$ cat config.mk
export PLATFORM = ihp-sg13g2
export DESIGN_NAME = uart_tx_arbiter
export DESIGN_NICKNAME = d
export VERILOG_FILES = /design/src/rtl/uart_pkg.sv /design/src/rtl/rr_arbiter.sv /design/src/rtl/uart_tx_arbiter.sv
export SDC_FILE = /design/constraint.sdc
export NUM_CORES = 1
export LEC_CHECK = 0
export ABC_AREA = 1
export BUFFER_PORTS_ARGS = -buffer_cell sg13g2_buf_2
export CAP_MARGIN = 20
export CORE_MARGIN = 20
export CORE_UTILIZATION = 50
export DETAILED_ROUTE_END_ITERATION = 16
export GPL_ROUTABILITY_DRIVEN = 0
export PLACE_DENSITY = 0.87
export SYNTH_ARGS = -nofsm -noshare
export SYNTH_HDL_FRONTEND = slang
export SYNTH_SLANG_ARGS = --single-unit
$ cat constraint.sdc
create_clock -name clk -period 3.8 [get_ports clk]
set_input_delay 0.19 -clock clk [delete_from_list [all_inputs] [get_ports clk]]
set_output_delay 0.19 -clock clk [all_outputs]
set_load 0.02 [all_outputs]
$ cat src/rtl/uart_pkg.sv
// Shared types and defaults for the uart_tx request arbiter.
package uart_pkg;

    typedef enum logic [1:0] {
        IDLE    = 2'd0,
        ISSUE   = 2'd1,
        HOLDOFF = 2'd2,
        DRAIN   = 2'd3
    } arb_state_e;

    localparam int unsigned DEF_BITS_PER_WORD = 8;
    localparam int unsigned DEF_W_OUT         = 16;
    localparam int unsigned NUM_WORDS         = DEF_W_OUT / DEF_BITS_PER_WORD;

endpackage

$ cat src/rtl/rr_arbiter.sv
// Combinational round-robin pick: first asserted request at or after ptr_i, wrapping.
module rr_arbiter #(
    parameter int unsigned N_REQ = 4,
    parameter int unsigned IDX_W = 2
) (
    input  logic [N_REQ-1:0] req_i,
    input  logic [IDX_W-1:0] ptr_i,
    output logic [IDX_W-1:0] idx_o,
    output logic             found_o
);

    logic [IDX_W-1:0] cand;

    always_comb begin
        idx_o   = '0;
        found_o = 1'b0;
        cand    = '0;
        for (int unsigned k = 0; k < N_REQ; k++) begin
            cand = IDX_W'((32'(ptr_i) + k) % N_REQ);
            if (!found_o && req_i[cand]) begin
                found_o = 1'b1;
                idx_o   = cand;
            end
        end
    end

endmodule

$ cat src/rtl/uart_tx_arbiter.sv
// Shares one uart_tx serializer between N_REQ word requesters, round-robin,
// tracking each frame until the serializer reports idle again.
module uart_tx_arbiter
    import uart_pkg::*;
#(
    parameter int unsigned N_REQ         = 4,
    parameter int unsigned BITS_PER_WORD = DEF_BITS_PER_WORD,
    parameter int unsigned W_OUT         = 16,
    parameter int unsigned HOLDOFF_MAX   = 8,
    parameter int unsigned CNT_W         = 16
) (
    input  logic                          clk,
    input  logic                          rstn,
    input  logic [N_REQ-1:0]              req_valid,
    output logic [N_REQ-1:0]              req_ready,
    input  logic [N_REQ-1:0][W_OUT-1:0]   req_data,
    output logic                          m_valid,
    input  logic                          m_ready,
    output logic [W_OUT-1:0]              m_data,
    output logic [$clog2(N_REQ)-1:0]      grant_id,
    output logic                          busy,
    output logic [CNT_W-1:0]              frame_count,
    output logic                          err_timeout
);

    localparam int unsigned IDX_W = $clog2(N_REQ);
    localparam int unsigned HO_W  = $clog2(HOLDOFF_MAX + 1);

    if ((W_OUT % BITS_PER_WORD) != 0 || W_OUT < BITS_PER_WORD) begin : g_bad_width
        $error("W_OUT must be a non-zero multiple of BITS_PER_WORD");
    end

    arb_state_e       state_q, state_d;
    logic [IDX_W-1:0] grant_q, grant_d;
    logic [IDX_W-1:0] ptr_q, ptr_d;
    logic [HO_W-1:0]  ho_cnt_q, ho_cnt_d;
    logic [CNT_W-1:0] frame_q, frame_d;
    logic             err_q, err_d;
    logic [IDX_W-1:0] rr_idx;
    logic             rr_found;

    rr_arbiter #(
        .N_REQ (N_REQ),
        .IDX_W (IDX_W)
    ) u_rr (
        .req_i   (req_valid),
        .ptr_i   (ptr_q),
        .idx_o   (rr_idx),
        .found_o (rr_found)
    );

    always_ff @(posedge clk) begin
        if (!rstn) begin
            state_q  <= IDLE;
            grant_q  <= '0;
            ptr_q    <= '0;
            ho_cnt_q <= '0;
            frame_q  <= '0;
            err_q    <= 1'b0;
        end else begin
            state_q  <= state_d;
            grant_q  <= grant_d;
            ptr_q    <= ptr_d;
            ho_cnt_q <= ho_cnt_d;
            frame_q  <= frame_d;
            err_q    <= err_d;
        end
    end

    always_comb begin
        state_d  = state_q;
        grant_d  = grant_q;
        ptr_d    = ptr_q;
        ho_cnt_d = ho_cnt_q;
        frame_d  = frame_q;
        err_d    = err_q;
        case (state_q)
            IDLE: begin
                if (m_ready && rr_found) begin
                    grant_d = rr_idx;
                    state_d = ISSUE;
                end
            end
            ISSUE: begin
                // The handshake takes priority over a same-cycle withdrawal.
                if (m_ready) begin
                    frame_d  = frame_q + CNT_W'(1);
                    ptr_d    = (grant_q == IDX_W'(N_REQ - 1)) ? '0 : grant_q + IDX_W'(1);
                    ho_cnt_d = '0;
                    state_d  = HOLDOFF;
                end else if (!req_valid[grant_q]) begin
                    state_d = IDLE;
                end
            end
            HOLDOFF: begin
                if (!m_ready) begin
                    state_d = DRAIN;
                end else if (ho_cnt_q == HO_W'(HOLDOFF_MAX - 1)) begin
                    err_d   = 1'b1;
                    state_d = IDLE;
                end else begin
                    ho_cnt_d = ho_cnt_q + HO_W'(1);
                end
            end
            DRAIN: begin
                if (m_ready) begin
                    state_d = IDLE;
                end
            end
            default: state_d = IDLE;
        endcase
    end

    // Serializer-facing handshake: the data mux is transparent only while issuing.
    assign m_valid     = (state_q == ISSUE);
    assign m_data      = m_valid ? req_data[grant_q] : '0;
    assign req_ready   = (m_valid && m_ready) ? (N_REQ'(1) << grant_q) : '0;
    assign grant_id    = grant_q;
    assign busy        = (state_q != IDLE);
    assign frame_count = frame_q;
    assign err_timeout = err_q;

endmodule
$ cat ihp-sg13g2_excerpts/config.mk
# Some lines of ihp-sg13g2/config.mk
# The design's config.mk overrides what is set with ?=.
export DONT_USE_CELLS += \
sg13g2_lgcp_1 \
sg13g2_sighold \
sg13g2_slgcp_1 \
sg13g2_dfrbp_2
export MIN_ROUTING_LAYER    ?= Metal2
export MAX_ROUTING_LAYER    ?= Metal5
$ cat ihp-sg13g2_excerpts/tech.lef
# Some lines of ihp-sg13g2/lef/sg13g2_tech.lef
LAYER Metal1
  TYPE ROUTING ;
  DIRECTION HORIZONTAL ;
  PITCH 0.42 ;
  WIDTH 0.16 ;
END Metal1
LAYER Metal2
  TYPE ROUTING ;
  DIRECTION VERTICAL ;
  PITCH 0.48 ;
  WIDTH 0.20 ;
END Metal2
LAYER Metal3
  TYPE ROUTING ;
  DIRECTION HORIZONTAL ;
  PITCH 0.42 ;
  WIDTH 0.20 ;
END Metal3
LAYER Metal4
  TYPE ROUTING ;
  DIRECTION VERTICAL ;
  PITCH 0.48 ;
  WIDTH 0.20 ;
END Metal4
LAYER Metal5
  TYPE ROUTING ;
  DIRECTION HORIZONTAL ;
  PITCH 0.42 ;
  WIDTH 0.20 ;
END Metal5
# Some lines of ihp-sg13g2/lef/sg13g2_stdcell.lef
SITE CoreSite
  CLASS CORE ;
  SIZE 0.48 BY 3.78 ;
END CoreSite
$ cat ihp-sg13g2_excerpts/setRC.tcl
# Some lines of ihp-sg13g2/setRC.tcl
# Resistance in kohm and capacitance in pF, per um of wire. Final timing uses extracted values instead.
set_layer_rc -layer Metal2 -resistance 2.53519E-03 -capacitance 1.69121E-04
set_layer_rc -layer Metal3 -resistance 1.54329E-03 -capacitance 1.82832E-04
set_layer_rc -layer Metal4 -resistance 6.31424E-04 -capacitance 1.66454E-04
set_layer_rc -layer Metal5 -resistance 6.84051E-04 -capacitance 8.57431E-05
set_wire_rc -signal -resistance 2.07259E-03 -capacitance 1.73072E-04
set_wire_rc -clock -resistance 2.48603E-03 -capacitance 1.44812E-04
$ cat ihp-sg13g2_excerpts/cells.lib
/* Parts of the Liberty data used for synthesis and timing (excerpt, values as in the source).
   Cells: for some kinds of gate, the type with the most total area after synthesis of run 1. Some
   cells of the worst setup path after synthesis of run 1 are included. Some of that path's arcs
   have their delay table, with only the index points near the path's slews and loads. Everything
   else is left out. */
/* ihp-sg13g2/lib/sg13g2_stdcell_typ_1p20V_25C.lib */
library (sg13g2_stdcell_typ_1p20V_25C) {
  delay_model : table_lookup;
  capacitive_load_unit (1,pf);
  leakage_power_unit : "1pW";
  time_unit : "1ns";
  voltage_unit : "1V";
  input_threshold_pct_fall : 50;
  input_threshold_pct_rise : 50;
  nom_temperature : 25;
  nom_voltage : 1.2;
  output_threshold_pct_fall : 50;
  output_threshold_pct_rise : 50;
  slew_lower_threshold_pct_fall : 20;
  slew_lower_threshold_pct_rise : 20;
  slew_upper_threshold_pct_fall : 80;
  slew_upper_threshold_pct_rise : 80;
  operating_conditions (sg13g2_stdcell_typ_1p20V_25C) {
    process : 1;
    temperature : 25;
    voltage : 1.2;
  }
  lu_table_template (TIMING_DELAY_7x7ds1) {
    variable_1 : input_net_transition;
    variable_2 : total_output_net_capacitance;
  }
  cell (sg13g2_a22oi_1) {
    area : 10.8486;
    cell_leakage_power : 138.865;
    pin (Y) {
      direction : "output";
      function : "!((A1*A2)+(B1*B2))";
      max_capacitance : 0.3;
    }
    pin (A1) {
      direction : "input";
      capacitance : 0.00310361;
    }
    pin (A2) {
      direction : "input";
      capacitance : 0.00309569;
    }
    pin (B1) {
      direction : "input";
      capacitance : 0.00303787;
    }
    pin (B2) {
      direction : "input";
      capacitance : 0.00301539;
    }
  }
  cell (sg13g2_and2_1) {
    area : 9.072;
    pin (X) {
      direction : "output";
      function : "(A*B)";
      max_capacitance : 0.3;
      timing () {
        related_pin : "A";
        timing_sense : positive_unate;
        timing_type : combinational;
        cell_rise (TIMING_DELAY_7x7ds1) {
          index_1 ("0.0186, 0.0966, 0.174");
          index_2 ("0.001, 0.0234");
          values ( \
            "0.0662975, 0.135082", \
            "0.0984872, 0.168245", \
            "0.119611, 0.190195" \
          );
        }
      }
    }
    pin (A) {
      direction : "input";
      capacitance : 0.00254256;
    }
    pin (B) {
      direction : "input";
      capacitance : 0.00253612;
    }
  }
  cell (sg13g2_dfrbpq_1) {
    area : 48.9888;
    cell_leakage_power : 510.516;
    pin (Q) {
      direction : "output";
      function : "IQ";
      max_capacitance : 0.3;
      timing () {
        related_pin : "CLK";
        timing_sense : non_unate;
        timing_type : rising_edge;
        cell_rise (TIMING_DELAY_7x7ds1) {
          index_1 ("0.0186, 0.0966");
          index_2 ("0.0234, 0.039");
          values ( \
            "0.221556, 0.264872", \
            "0.259702, 0.303134" \
          );
        }
      }
    }
    pin (CLK) {
      direction : "input";
      capacitance : 0.00276968;
    }
    pin (D) {
      direction : "input";
      capacitance : 0.00141962;
    }
    pin (RESET_B) {
      direction : "input";
      capacitance : 0.00508666;
    }
    ff (IQ,IQN) {
      clear : "RESET_B'";
      clocked_on : "CLK";
      next_state : "D";
    }
  }
  cell (sg13g2_inv_1) {
    area : 5.4432;
    cell_leakage_power : 63.0032;
    pin (Y) {
      direction : "output";
      function : "!(A)";
      max_capacitance : 0.3;
    }
    pin (A) {
      direction : "input";
      capacitance : 0.00286745;
    }
  }
  cell (sg13g2_nand2_1) {
    area : 7.2576;
    cell_leakage_power : 81.2456;
    pin (Y) {
      direction : "output";
      function : "!(A*B)";
      max_capacitance : 0.3;
    }
    pin (A) {
      direction : "input";
      capacitance : 0.00288593;
    }
    pin (B) {
      direction : "input";
      capacitance : 0.00297812;
    }
  }
  cell (sg13g2_nand4_1) {
    area : 10.8864;
    pin (Y) {
      direction : "output";
      function : "!(A*B*C*D)";
      max_capacitance : 0.3;
      timing () {
        related_pin : "A";
        timing_sense : negative_unate;
        timing_type : combinational;
        cell_fall (TIMING_DELAY_7x7ds1) {
          index_1 ("0.0186, 0.0966, 0.174, 0.3294");
          index_2 ("0.001, 0.0234");
          values ( \
            "0.0571422, 0.23621", \
            "0.0832838, 0.269501", \
            "0.101703, 0.302745", \
            "0.128065, 0.362824" \
          );
        }
      }
    }
    pin (A) {
      direction : "input";
      capacitance : 0.00287103;
    }
    pin (B) {
      direction : "input";
      capacitance : 0.00301034;
    }
    pin (C) {
      direction : "input";
      capacitance : 0.00302907;
    }
    pin (D) {
      direction : "input";
      capacitance : 0.00299934;
    }
  }
  cell (sg13g2_nor2_1) {
    area : 7.2576;
    cell_leakage_power : 82.9235;
    pin (Y) {
      direction : "output";
      function : "!(A+B)";
      max_capacitance : 0.3;
      timing () {
        related_pin : "B";
        timing_sense : negative_unate;
        timing_type : combinational;
        cell_fall (TIMING_DELAY_7x7ds1) {
          index_1 ("0.0186, 0.0966, 0.174");
          index_2 ("0.001, 0.0234");
          values ( \
            "0.0219387, 0.0737406", \
            "0.0431965, 0.119781", \
            "0.0545436, 0.154157" \
          );
        }
      }
    }
    pin (A) {
      direction : "input";
      capacitance : 0.00304068;
    }
    pin (B) {
      direction : "input";
      capacitance : 0.00291906;
    }
  }
  cell (sg13g2_nor3_2) {
    area : 16.3296;
    pin (Y) {
      direction : "output";
      function : "!(A+B+C)";
      max_capacitance : 0.6;
      timing () {
        related_pin : "C";
        timing_sense : negative_unate;
        timing_type : combinational;
        cell_rise (TIMING_DELAY_7x7ds1) {
          index_1 ("0.0186, 0.0966, 0.174, 0.3294");
          index_2 ("0.001, 0.0468");
          values ( \
            "0.0462979, 0.253526", \
            "0.0695274, 0.282839", \
            "0.0837911, 0.313448", \
            "0.103388, 0.372808" \
          );
        }
      }
    }
    pin (A) {
      direction : "input";
      capacitance : 0.00575969;
    }
    pin (B) {
      direction : "input";
      capacitance : 0.0057518;
    }
    pin (C) {
      direction : "input";
      capacitance : 0.00557185;
    }
  }
}
After elaboration in Yosys (flattened, before gate mapping)
Index checks and enable logic that the tools add are counted.
- output and inout port bits: 41
- input bits: 71
- register bits: 27
- logic and storage cells: 80
- reduce and logical (&&, ||, !) cells: 16
- $lt $le $gt $ge: 5
- equality and inequality tests: 12
- shift-type cells: 1
- add/subtract/negate cells: 6
- multiplexer cells: 34
- operators by type and width (operator ; count):
    16-bit binary-select mux with 2-bit select ; 1
    16-bit two-way mux ; 2
    2-bit two-way mux ; 11
    16-bit by 1-bit adder with 16-bit output, second input constant ; 1
    4-bit two-way mux ; 4
    2-bit by 3-bit < comparator with 1-bit output, second input constant ; 5
    1-bit binary-select mux with 2-bit select ; 5
    1-bit two-way mux ; 9
    2-bit != test, second input constant ; 4
    2-bit one-hot mux with 4 select lines ; 1
    4-bit one-hot mux with 2 select lines ; 1
    4-bit AND reduction ; 2
    2-bit equality test, second input constant ; 3
    3-bit != test, second input constant ; 2
    1-bit logical AND ; 5
    2-bit by 1-bit adder with 2-bit output, second input constant ; 2
    2-bit adder, second input constant ; 2
    4-bit by 1-bit adder with 4-bit output, second input constant ; 1
    4-bit by 3-bit equality test with 1-bit output, second input constant ; 1
    2-bit AND reduction ; 2
    2-bit nonzero test ; 2
    1-bit by 2-bit left shift with 4-bit output, first input constant ; 1
    1-bit zero test ; 3
    3-bit AND reduction ; 1
    3 further kinds ; 3

Longest topological paths before layout
Gate-level depths: netlist of run 1.
- word-level depth: 15
- gate-level depth with buffers: 11

Modules after synthesis
Synthesis of run 1 repeated with hierarchy kept, for this count alone.
- cells, all modules: 259
- area total of the unflattened synthesis: 3388.0 µm²
- by module, submodules not included (module ; cells each ; area an instance (µm²) ; times used):
    uart_tx_arbiter ; 208 ; 2892.7 ; 1
    rr_arbiter ; 51 ; 495.3 ; 1

Least setup slack after synthesis of run 1
OpenSTA, ideal clock, no wires.
- path kind: register to register
- start: reg frame_q[0] (netlist: frame_count[0])
- end: reg frame_q[14] (netlist: frame_count[14])
- arrival: 1.287 ns
- cell stages (with the launch flop): 10
- path buffers: 0
- clock period less this slack: 1.405 ns
- required time: 3.681 ns
- library setup time: 0.119 ns
- slack: 2.395 ns
- cell sequence: dfrbpq_1 nand3_1 nor2_2 nand4_1 nor3_2 nand4_1 nor3_2 and2_1 nor2_1 nor2_2
- cells in the longest elaborated chain, start to end: 1
- ends and longest elaborated chain (what ; line ; RTL):
    from (decl) ; uart_tx_arbiter.sv:37 ; logic [CNT_W-1:0] frame_q, frame_d;
    from (signal assigned) ; uart_tx_arbiter.sv:65 ; frame_q <= frame_d;
    16-bit by 1-bit adder with 16-bit output ; uart_tx_arbiter.sv:87 ; frame_d = frame_q + CNT_W'(1);
No other way between the ends.
A chain may end at the register's enable or synchronous reset.

Final worst setup path of run 1
- start: reg state_q[1]
- end: reg frame_q[14] (netlist: frame_count[14])
- cells in the longest elaborated chain, start to end: 2
- ends and longest elaborated chain (what ; line ; RTL):
    from (decl) ; uart_tx_arbiter.sv:33 ; arb_state_e state_q, state_d;
    from (signal assigned) ; uart_tx_arbiter.sv:61 ; state_q <= state_d;
    2-bit by 1-bit equality test with 1-bit output ; uart_tx_arbiter.sv:77 ; case (state_q)
    2-bit AND reduction (no line) ; -- ;
No other way between the ends.

Cells and area after synthesis of run 1, for the excerpt's cell types
- instances and area (library cell ; count ; total area (µm²)):
    dfrbpq_1 ; 27 ; 1322.7
    a22oi_1 ; 33 ; 358.0
    nor2_1 ; 38 ; 275.8
    inv_1 ; 29 ; 157.9
    nand2_1 ; 19 ; 137.9
    nand4_1 ; 4 ; 43.5
    nor3_2 ; 2 ; 32.7
    and2_1 ; 2 ; 18.1
    types not in the excerpt (17) ; 90 ; 847.3
    all cells ; 244 ; 3193.9

Worst setup path after synthesis of run 1, arc by arc
OpenSTA, ideal clock, no wires.
- path kind: register to register
- clock arrival at the launching flip-flop: 0.0000 ns
- arc by arc (library cell ; timing arc ; edge in and out ; input slew (ns) ; load capacitance (pF) ; arc delay (ns) ; output arrival (ns)):
    dfrbpq_1 ; CLK->Q ; rise->rise ; 0.0000 ; 0.0284 ; 0.2264 ; 0.2264
    nand3_1 ; C->Y ; rise->fall ; 0.1232 ; 0.0058 ; 0.1199 ; 0.3463
    nor2_2 ; A->Y ; fall->rise ; 0.0886 ; 0.0118 ; 0.0959 ; 0.4422
    nand4_1 ; A->Y ; rise->fall ; 0.0718 ; 0.0111 ; 0.1576 ; 0.5997
    nor3_2 ; C->Y ; fall->rise ; 0.1636 ; 0.0118 ; 0.1357 ; 0.7354
    nand4_1 ; A->Y ; rise->fall ; 0.1286 ; 0.0111 ; 0.1773 ; 0.9127
    nor3_2 ; C->Y ; fall->rise ; 0.1669 ; 0.0172 ; 0.1629 ; 1.0756
    and2_1 ; A->X ; rise->rise ; 0.1591 ; 0.0060 ; 0.1312 ; 1.2068
    nor2_1 ; B->Y ; rise->fall ; 0.0424 ; 0.0055 ; 0.0402 ; 1.2470
    nor2_2 ; B->Y ; fall->rise ; 0.0457 ; 0.0014 ; 0.0395 ; 1.2866
- arrival: 1.2866 ns
- required time: 3.6812 ns
- slack: 2.3947 ns

==> impl_metrics.ini, run 1 <==
[clocking]
postCtsSetupBuffers = 0
insertion_delay_ns = 0.19
postCtsHoldBufs = 0
clkTransAtPathRegs_ns = 0.05
cts_resized = 0
tritoncts = done
cts_root_buf = buf_4
cts_buffers = 5
max-clock-path-buffers = 2
cts.sinks = 27
cts_htree_levels = 2

[min_path]
min_path_cells = 3
hold_path.class = in -> reg

[status]
status = complete, no violations

[die]
start_util_pct = 53.0
rows = 20
dieArea_mm2 = 0.0144
pin_count = 112
coreArea_mm2 = 0.00602
die_x_um = 120
n_tap_cell = 0
fp.dieH_um = 120

[cells_and_area]
area_growth_pct = 40.5
n_fill_cell = 290
antenna-diode-count = 0
multi_input_area_mm2 = 0.00162
nNetsFinal = 463
regArea_mm2 = 0.00132
drive_gt1_share_pct = 31.5

[critical_path]
slowest_delay_ns = 0.29
cp_num_buf_inv = 1
crit_chain = inv_4, nand3_1, nor2_2, nand4_1, nor3_2, nand4_1, nor3_2, and2_1, nor2_1, nor2_2
cp.required_ns = 3.88
crit_path_end_kind = flip-flop
worstPathMaxFanout = 8
r2r_cells = 10
path_depth = 10
worstSetupStartpointType = flip-flop
worstPathArrival_ns = 1.88
worstSetupPathType = reg -> reg
cpMaxStageDelayCell = nand3_1
cpLargestDelayFamily = simple AND/OR/NAND/NOR gates

[routing]
wl_metal3_um = 4140
via_count = 2133
drt-total-wl_um = 9060
drtAntennaViolNets = 0
metal4_wirelength_um = 194
drc = 0
drt-vias-per-instance = 5.46
drt_iter0_markers = 144
dr.pass1.iters = 4
drt-wirelength-per-cell_um = 23.2
metal2_length_um = 4720
top_layer_used = Metal4

[logic_synthesis]
yosys.area.top_type = dfrbpq_1
syn_inst = 244
postSynthAreaPerCell_um2 = 13.1
synth_warnings = 1
syn_area_mm2 = 0.00320
ys_seq_area_share_pct = 41.4
synth.top_cell.area_share_pct = 41.4
ys_seq_elements = 27
synth_area_leaders = dfrbpq_1 41%, a22oi_1 11%, a21oi_1 8.8%
yosysUniqueCellTypes = 25

[timing]
setup-violations-final = 0
hold_violations = 0
rsz0062_at_grt = no
fin_ws_ns = 2.00
drv_slew = 0
fmax_mhz = 555
clock_skew_ns = 0.00430
finalCriticalPeriod_ns = 1.80
worstMarginPinSlew_ns = 0.344
fin_crit_sh_pct = 47.4
drv_fanout = 0
slew_headroom_pct = 86.3
setup_total_negative_slack_ns = 0

[global_routing]
grt_overflow = 0
grt_pass1_vias = 2073
grt_start_max_net_pins = 9
antenna_found_initial = 0
grt.total_usage_pct = 8.53
grt_pass1_wl_um = 13800

[placed_design]
hpwl_um = 7800
dpl_worst_slack_ns = 1.95
numPortBuffers = 111

[power_and_ir_drop]
p_per_area_mw_per_mm2 = 206
leakagePower_nw = 122
vdd_ir_drop_max_v = 0.00166

[flow_run]
maxCapViolCount = 0
where the power goes:
group,internal (mW),switching (mW)
clock network,0.0494,0.0562
logic,0.139,0.243
registers,0.418,0.0200
routing by layer:
metal | vias up | global-route usage, %
Metal1 | 1145 | -
Metal2 | 943 | 22.2
Metal3 | 45 | 13.1
Metal4 | 0 | 0
Metal5 | - | 0
synth_stat cells:
cell      number
a221oi_1       2
inv_1         29
and2_1         2
nor2_2         2
buf_1          8
nand2b_2       1
xnor2_1        1
o21ai_1        9
a21oi_1       31
a22oi_1       33
nand2_1       19
buf_4          1
nor2_1        38
nand2_2        1
nor3_1        15
tiehi          1
nor2b_1        6
dfrbpq_1      27
nor3_2         2
nor4_1         1
nand2b_1       2
inv_4          1
a21o_1         3
nand4_1        4
nand3_1        5
placed cells by master, fill, tap and decap left out, drive strengths merged:
cell / instances
dfrbpq: 27
inv: 31
and2: 2
nand3: 5
a21o: 3
nand2: 20
a22oi: 33
tiehi: 27
nand2b: 3
nor3: 17
a221oi: 2
o21ai: 9
nor2b: 6
nor2: 40
xnor2: 1
buf: 129
nand4: 4
nor4: 1
a21oi: 31
per-stage QoR:
| stage | util (%) | hold WS, ns | total power, mW | instances | instance area (um2) |
|---|---|---|---|---|---|
| final | 74.5 | 0.192 | 0.926 | 391 | 4490 |
| after detailed placement | 73.3 | 0.267 | 0.821 | 385 | 4410 |
| after floorplan | - | 0.254 | 0.675 | 270 | 3380 |
| after CTS | 74.5 | 0.189 | 0.926 | 391 | 4490 |
| after global routing | 74.5 | 0.195 | 0.981 | 391 | 4490 |
| after global placement | 73.3 | 0.265 | 0.813 | 385 | 4410 |
path summary, 6_finish.rpt:
check,slack [ns],endpoint,start
setup / recovery,2.00,frame_count[14]$_SDFFE_PN0P_,state_q[1]$_SDFFE_PN0P_
hold / removal,0.19,frame_count[15]$_SDFFE_PN0P_,rstn
hold reg to reg,0.29,ho_cnt_q[3]$_SDFFE_PN0P_,ho_cnt_q[3]$_SDFFE_PN0P_
setup reg to reg,2.00,frame_count[14]$_SDFFE_PN0P_,state_q[1]$_SDFFE_PN0P_
tightest hold or removal path, delay by kind of cell:
family	cells	cell delay, ns
and+or+nand+nor	2	0.08
buffers and inverters	1	0.09
cell type report:
type,instances,share of cell area (%)
inverters,30,3.76
clock buffers,5,1.62
multi-input cells,177,36.2
repair buffers,124,24.5
flip-flops and latches,27,29.5
tie cells,27,4.36
clock inverters,1,0.121
cells by family after synthesis:
logic type      count (synthesis)  share of synthesized area [%]
other cells                     1                          0.227
compound gates                 78                           24.7
flops                          27                           41.4
xor+xnor                        1                          0.454
simple gates                   98                           25.7
buf+inv                        39                           7.56
state kept, by name, indices dropped and copies added, names as in the netlist:
name and count:
frame_count 16, ho_cnt_q 4, grant_id 2, ptr_q 2, err_timeout 1, state_q 2
No activity file was read; power rests on OpenSTA's default activity.
==> run 2: changes to the inputs <==
CORE_UTILIZATION = 46   (was 50)
PLACE_DENSITY = 0.81   (was 0.87)
clock period = 1.66 ns   (was 3.8 ns; I/O delays follow)
==> run 2 against run 1 <==
Power rose by 130%; largest power group unchanged; routed wire length fell by 0.84%; critical endpoint unchanged; maximum frequency rose by 18%.
==> impl_metrics.ini, run 2 (synthesized netlist as in run 1, its figures left out) <==
[cells_and_area]
antenna-diode-count = 0
area_growth_pct = 42.6
drive_gt1_share_pct = 30.8
nNetsFinal = 472
layout_commonest_cell = buf_2
largest_reg_flops = 16
layout_common_cells = 111 x buf_2, 38 x nor2_1, 33 x a22oi_1, 31 x a21oi_1, 30 x inv_1

[clocking]
cts_root_buf = buf_4
tritoncts = done
max-clock-path-buffers = 2
cts.sinks = 27
clkTransAtPathRegs_ns = 0.05
insertion_delay_ns = 0.19
cts_buffers = 5
cts_htree_levels = 2

[global_routing]
grt_overflow = 0
grt_pass1_wl_um = 13500
antenna_found_initial = 0
grt_start_max_net_pins = 9
grt_pass1_vias = 2086
grt.total_usage_pct = 7.78

[min_path]
hp-start = rstn
hold_path.class = in -> reg

[timing]
drv_fanout = 0
hold_violations = 0
finalCriticalPeriod_ns = 1.52
slew_headroom_pct = 86.6
drv_slew = 0
setup_total_negative_slack_ns = 0
rsz0062_at_grt = no
clock_skew_ns = 0.00115
fin_crit_sh_pct = 91.5
worstMarginPinSlew_ns = 0.335
setup-violations-final = 0
fmax_mhz = 658

[power_and_ir_drop]
p_per_area_mw_per_mm2 = 466
total_power_mw = 2.12
vdd_ir_drop_max_v = 0.00624
leakagePower_nw = 152

[routing]
drt_iter0_markers = 68
dr.pass1.iters = 4
drt-vias-per-instance = 5.43
drt-total-wl_um = 8980
drtAntennaViolNets = 0
drt-wirelength-per-cell_um = 22.4
via_count = 2173
drc = 0

[die]
n_tap_cell = 0
rows = 21
coreArea_mm2 = 0.00659
die_x_um = 123
dieArea_mm2 = 0.0152
start_util_pct = 48.5
fp.dieH_um = 123
pin_count = 112

[status]
status = complete, no violations

[critical_path]
startpoint = state_q[1]$_SDFFE_PN0P_
crit_chain = inv_4, nand3_1, nor2_2, nand4_1, nor3_2, nand4_1, nor3_2, and2_1, nor2_1, nor2_2
r2r-start = state_q[1]$_SDFFE_PN0P_
worstSetupPathType = reg -> reg
worstPathArrival_ns = 1.60
cp.required_ns = 1.74
slowest_delay_ns = 0.21
cpMaxStageDelayCell = nor3_2
worstPathMaxFanout = 5
crit_path_end_kind = flip-flop
worstSetupStartpointType = flip-flop

[placed_design]
hpwl_um = 7830
numPortBuffers = 111

[flow_run]
maxCapViolCount = 0
[run 2: metrics by stage]
stage	instance area (um2)	worst slack [ns]	util [%]	hold WS (ns)	instances
2_1_floorplan	3380	0.255	-	0.169	270
3_3_place_gp	4430	0.169	67.3	0.268	388
3_5_place_dp	4430	0.0622	67.3	0.269	388
4_1_cts	4510	0.0472	68.5	0.0911	394
5_1_grt	4560	0.000711	69.1	0.106	400
6_report	4560	0.140	69.1	0.0976	400
[run 2: final cells by class]
cell class              instances  area [um2]
tie cells                      27         196
clock inverters                 1        5.44
flip-flops and latches         27        1320
inverters                      30         169
fillers                       343        2040
clock buffers                   5        72.6
multi-input cells             177        1620
repair buffers                133        1170
[run 2: metal layers]
metal	track usage (%)	routed length [um]	up-vias
Metal1	-	-	1159
Metal2	17.9	4180	968
Metal3	13.7	4630	46
Metal4	0	175	0
Metal5	0	0	-
[run 2: final timing paths]
kind,endpoint,slack [ns],cells past startpoint
worst max register to register,frame_count[14]$_SDFFE_PN0P_,0.14,10
worst min-delay path,frame_count[15]$_SDFFE_PN0P_,0.1,3
worst max-delay path,frame_count[14]$_SDFFE_PN0P_,0.14,10
worst min register to register,ho_cnt_q[3]$_SDFFE_PN0P_,0.28,2
[run 2: critical path, delay by kind of cell (launching register included)]
family        cells  cell delay [ns]
buf+inv           1             0.04
flops             1             0.20
simple gates      9             1.17
[run 2: where the power goes]
group	switching, mW	internal [mW]
combinational	0.557	0.324
clock	0.127	0.113
sequential	0.0437	0.958
[run 2: timing repair]
action,in CTS,in global routing
setup buffers,0,6
endpoints found under the setup margin,0,3
resized for setup,0,0
hold buffers,0,0
==> run 3: changes to the inputs <==
CORE_UTILIZATION = 47   (was 46)
PLACE_DENSITY = 0.82   (was 0.81)
SYNTH_HIERARCHICAL = 1   (was unset)
==> run 3 against run 2 <==
Critical path depth rose by 2; global-route usage grew 0.35 points; clock-buffer cell count did not move; cell count grew 4.0%; highest routed layer unchanged.
==> impl_metrics.ini, run 3 <==
[critical_path]
rrSetupSlack_ns = 0.1
crit_path_end_kind = flip-flop
crit_chain = inv_4, nand3_1, nor2_2, nand4_1, nor3_2, nand4_1, buf_2, nor3_2, buf_1, nand3_1, nand2_1, nor2b_1
worstPathMaxFanout = 5
slowest_delay_ns = 0.22
cp.required_ns = 1.74
r2r_cells = 12
worstSetupStartpointType = flip-flop
r2r-start = state_q[1]$_SDFFE_PN0P_
cpMaxStageDelayCell = dfrbpq_2
worstPathArrival_ns = 1.65
r2r_end = frame_count[15]$_SDFFE_PN0P_
worstSetupPathType = reg -> reg

[global_routing]
grt_pass1_vias = 2219
antenna_found_initial = 0
grt_overflow = 0
grt.total_usage_pct = 8.14
grt_pass1_wl_um = 14400
grt_start_max_net_pins = 9

[timing]
clock_skew_ns = 0.00453
fmax_mhz = 640
fin_crit_sh_pct = 94.2
worst_hold_slack_ns = 0.0953
hold_violations = 0
drv_fanout = 0
setup-violations-final = 0
worstMarginPinSlew_ns = 0.362
fin_ws_ns = 0.0965
drv_slew = 0
slew_headroom_pct = 85.6
finalCriticalPeriod_ns = 1.56

[power_and_ir_drop]
p_clk_share_pct = 14.1
p_sw_mw = 0.483
swShare_pct = 28.1
p_int_mw = 1.23
p_per_area_mw_per_mm2 = 363
combPwrFrac_pct = 31.0
vdd_ir_drop_max_v = 0.00690
leakagePower_nw = 147
sequentialPowerShare_pct = 54.9

[die]
n_tap_cell = 0
pin_count = 112
die_x_um = 125
fp.dieH_um = 125
dieArea_mm2 = 0.0156
rows = 21
start_util_pct = 50.5
coreArea_mm2 = 0.00671

[min_path]
holdPathEnd = ho_cnt_q[0]$_SDFFE_PN0P_
hp-start = rstn
hold_path.class = in -> reg
min_path_cells = 3

[logic_synthesis]
syn_area_mm2 = 0.00339
synth.top_cell.area_share_pct = 39.0
synth_warnings = 4
yosysUniqueCellTypes = 28
ys_seq_area_share_pct = 39.0
synth_area_leaders = dfrbpq_1 39%, a22oi_1 11%, a21oi_1 7.2%
synth.most_common_cell = a22oi_1
ys_seq_elements = 27
syn_inst = 259
yosys.area.top_type = dfrbpq_1
synthTopCellsByCount = 35 x a22oi_1, 33 x nand2_1, 33 x nor2_1
synth_ff_type = dfrbpq_1
postSynthAreaPerCell_um2 = 13.1

[clocking]
cts_htree_levels = 2
cts_buffers = 5
clkTransAtPathRegs_ns = 0.05
postCtsHoldBufs = 0
max-clock-path-buffers = 2
tritoncts = done
cts.sinks = 27
insertion_delay_ns = 0.19
cts_root_buf = buf_4

[placed_design]
numPortBuffers = 111
hpwl_um = 8230
dp_cells = 403
dpl_worst_slack_ns = 0.0548

[routing]
metal4_wirelength_um = 286
drt-total-wl_um = 9660
drc = 0
wl_metal3_um = 5050
drt-vias-per-instance = 5.46
drt_iter0_markers = 103
drtAntennaViolNets = 0
via_count = 2270
drt-wirelength-per-cell_um = 23.2
metal2_length_um = 4320
dr.pass1.iters = 4

[cells_and_area]
nNetsFinal = 488
drive_gt1_share_pct = 33.4
layout_common_cells = 112 x buf_2, 35 x a22oi_1, 33 x nand2_1, 32 x nor2_1
finalNonFillerCells = 416
n_fill_cell = 351
layout_commonest_cell = buf_2
area_growth_pct = 39.5
antenna-diode-count = 0
largest_reg_flops = 16
final_util_pct = 70.5

[flow_run]
maxCapViolCount = 0

[status]
status = complete, no violations
run 3: cell count changes in the layout (fill, tap and decap cells not counted), moves of 3 or more:
cell / previous run / this run
a21o_1: 3 / 0
a21oi_1: 31 / 27
inv_1: 30 / 27
nand2_1: 19 / 33
nand2_2: 1 / 9
nand3_1: 5 / 10
nor2_1: 38 / 32
nor2_2: 2 / 6
o21ai_1: 9 / 6
run 3: stage by stage:
step	power [mW]	setup TNS (ns)	cell area, um2
after CTS	1.72	0	4670
after global placement	1.47	0	4590
after global routing	1.80	-0.0360	4730
after detailed placement	1.48	0	4590
after floorplan	1.28	0	3580
final	1.72	0	4730
run 3: metal layers:
metal	vias up	global-route usage, %	share of wire, %
Metal1	1206	-	-
Metal2	1007	18.1	45
Metal3	57	14.6	52
Metal4	0	0.240	3.0
Metal5	-	0	0
run 3: worst max-delay path by stage:
stage | from | endpoint | slack [ns] | cells past startpoint
floorplan | state_q[0]$_SDFFE_PN0P_ | frame_count[13]$_SDFFE_PN0P_ | 0.25 | 10
global placement | state_q[0]$_SDFFE_PN0P_ | frame_count[13]$_SDFFE_PN0P_ | 0.15 | 9
detailed placement | state_q[0]$_SDFFE_PN0P_ | frame_count[15]$_SDFFE_PN0P_ | 0.05 | 9
CTS | state_q[0]$_SDFFE_PN0P_ | frame_count[15]$_SDFFE_PN0P_ | 0.04 | 9
global route | state_q[1]$_SDFFE_PN0P_ | frame_count[15]$_SDFFE_PN0P_ | -0.04 | 11
finish | state_q[1]$_SDFFE_PN0P_ | frame_count[15]$_SDFFE_PN0P_ | 0.1 | 12
run 3: cell families (layout without fill, tap and decap cells):
logic type                after synthesis  in the layout  share of synthesized area (%)
AOI/OAI and AO/OA                      70             70                           20.9
xor gates and xnor gates                2              2                          0.857
buffers and inverters                  37            168                           8.30
other                                   1             27                          0.214
DFF                                    27             27                           39.0
and+or+nand+nor                       122            122                           30.7
run 3: final cells by class:
class / count / area (um2) / share of cell area (%)
Clock buffer: 5 / 72.6 / 1.53
Sequential cell: 27 / 1330 / 28.1
Inverter: 28 / 171 / 3.61
Clock inverter: 1 / 5.44 / 0.115
Tie cell: 27 / 196 / 4.14
Timing Repair Buffer: 134 / 1180 / 24.9
Multi-Input combinational cell: 194 / 1780 / 37.7
run 3: power groups by stage:
stage / clock network, mW / logic (mW) / registers, mW
detailed placement: 0 / 0.526 / 0.952
floorplan: 0 / 0.326 / 0.951
finish: 0.242 / 0.532 / 0.943
CTS: 0.250 / 0.528 / 0.940
global route: 0.274 / 0.584 / 0.944
global placement: 0 / 0.516 / 0.950
run 3: worst max-delay path, delay by kind of cell (launching register included):
family | cells | cell delay, ns
and+or+nand+nor | 9 | 0.96
buffers and inverters | 3 | 0.28
DFF | 1 | 0.22
run 3: what timing repair did:
action	CTS	global route
setup buffers	0	7
resized for setup	0	3
endpoints found under the setup margin	0	4
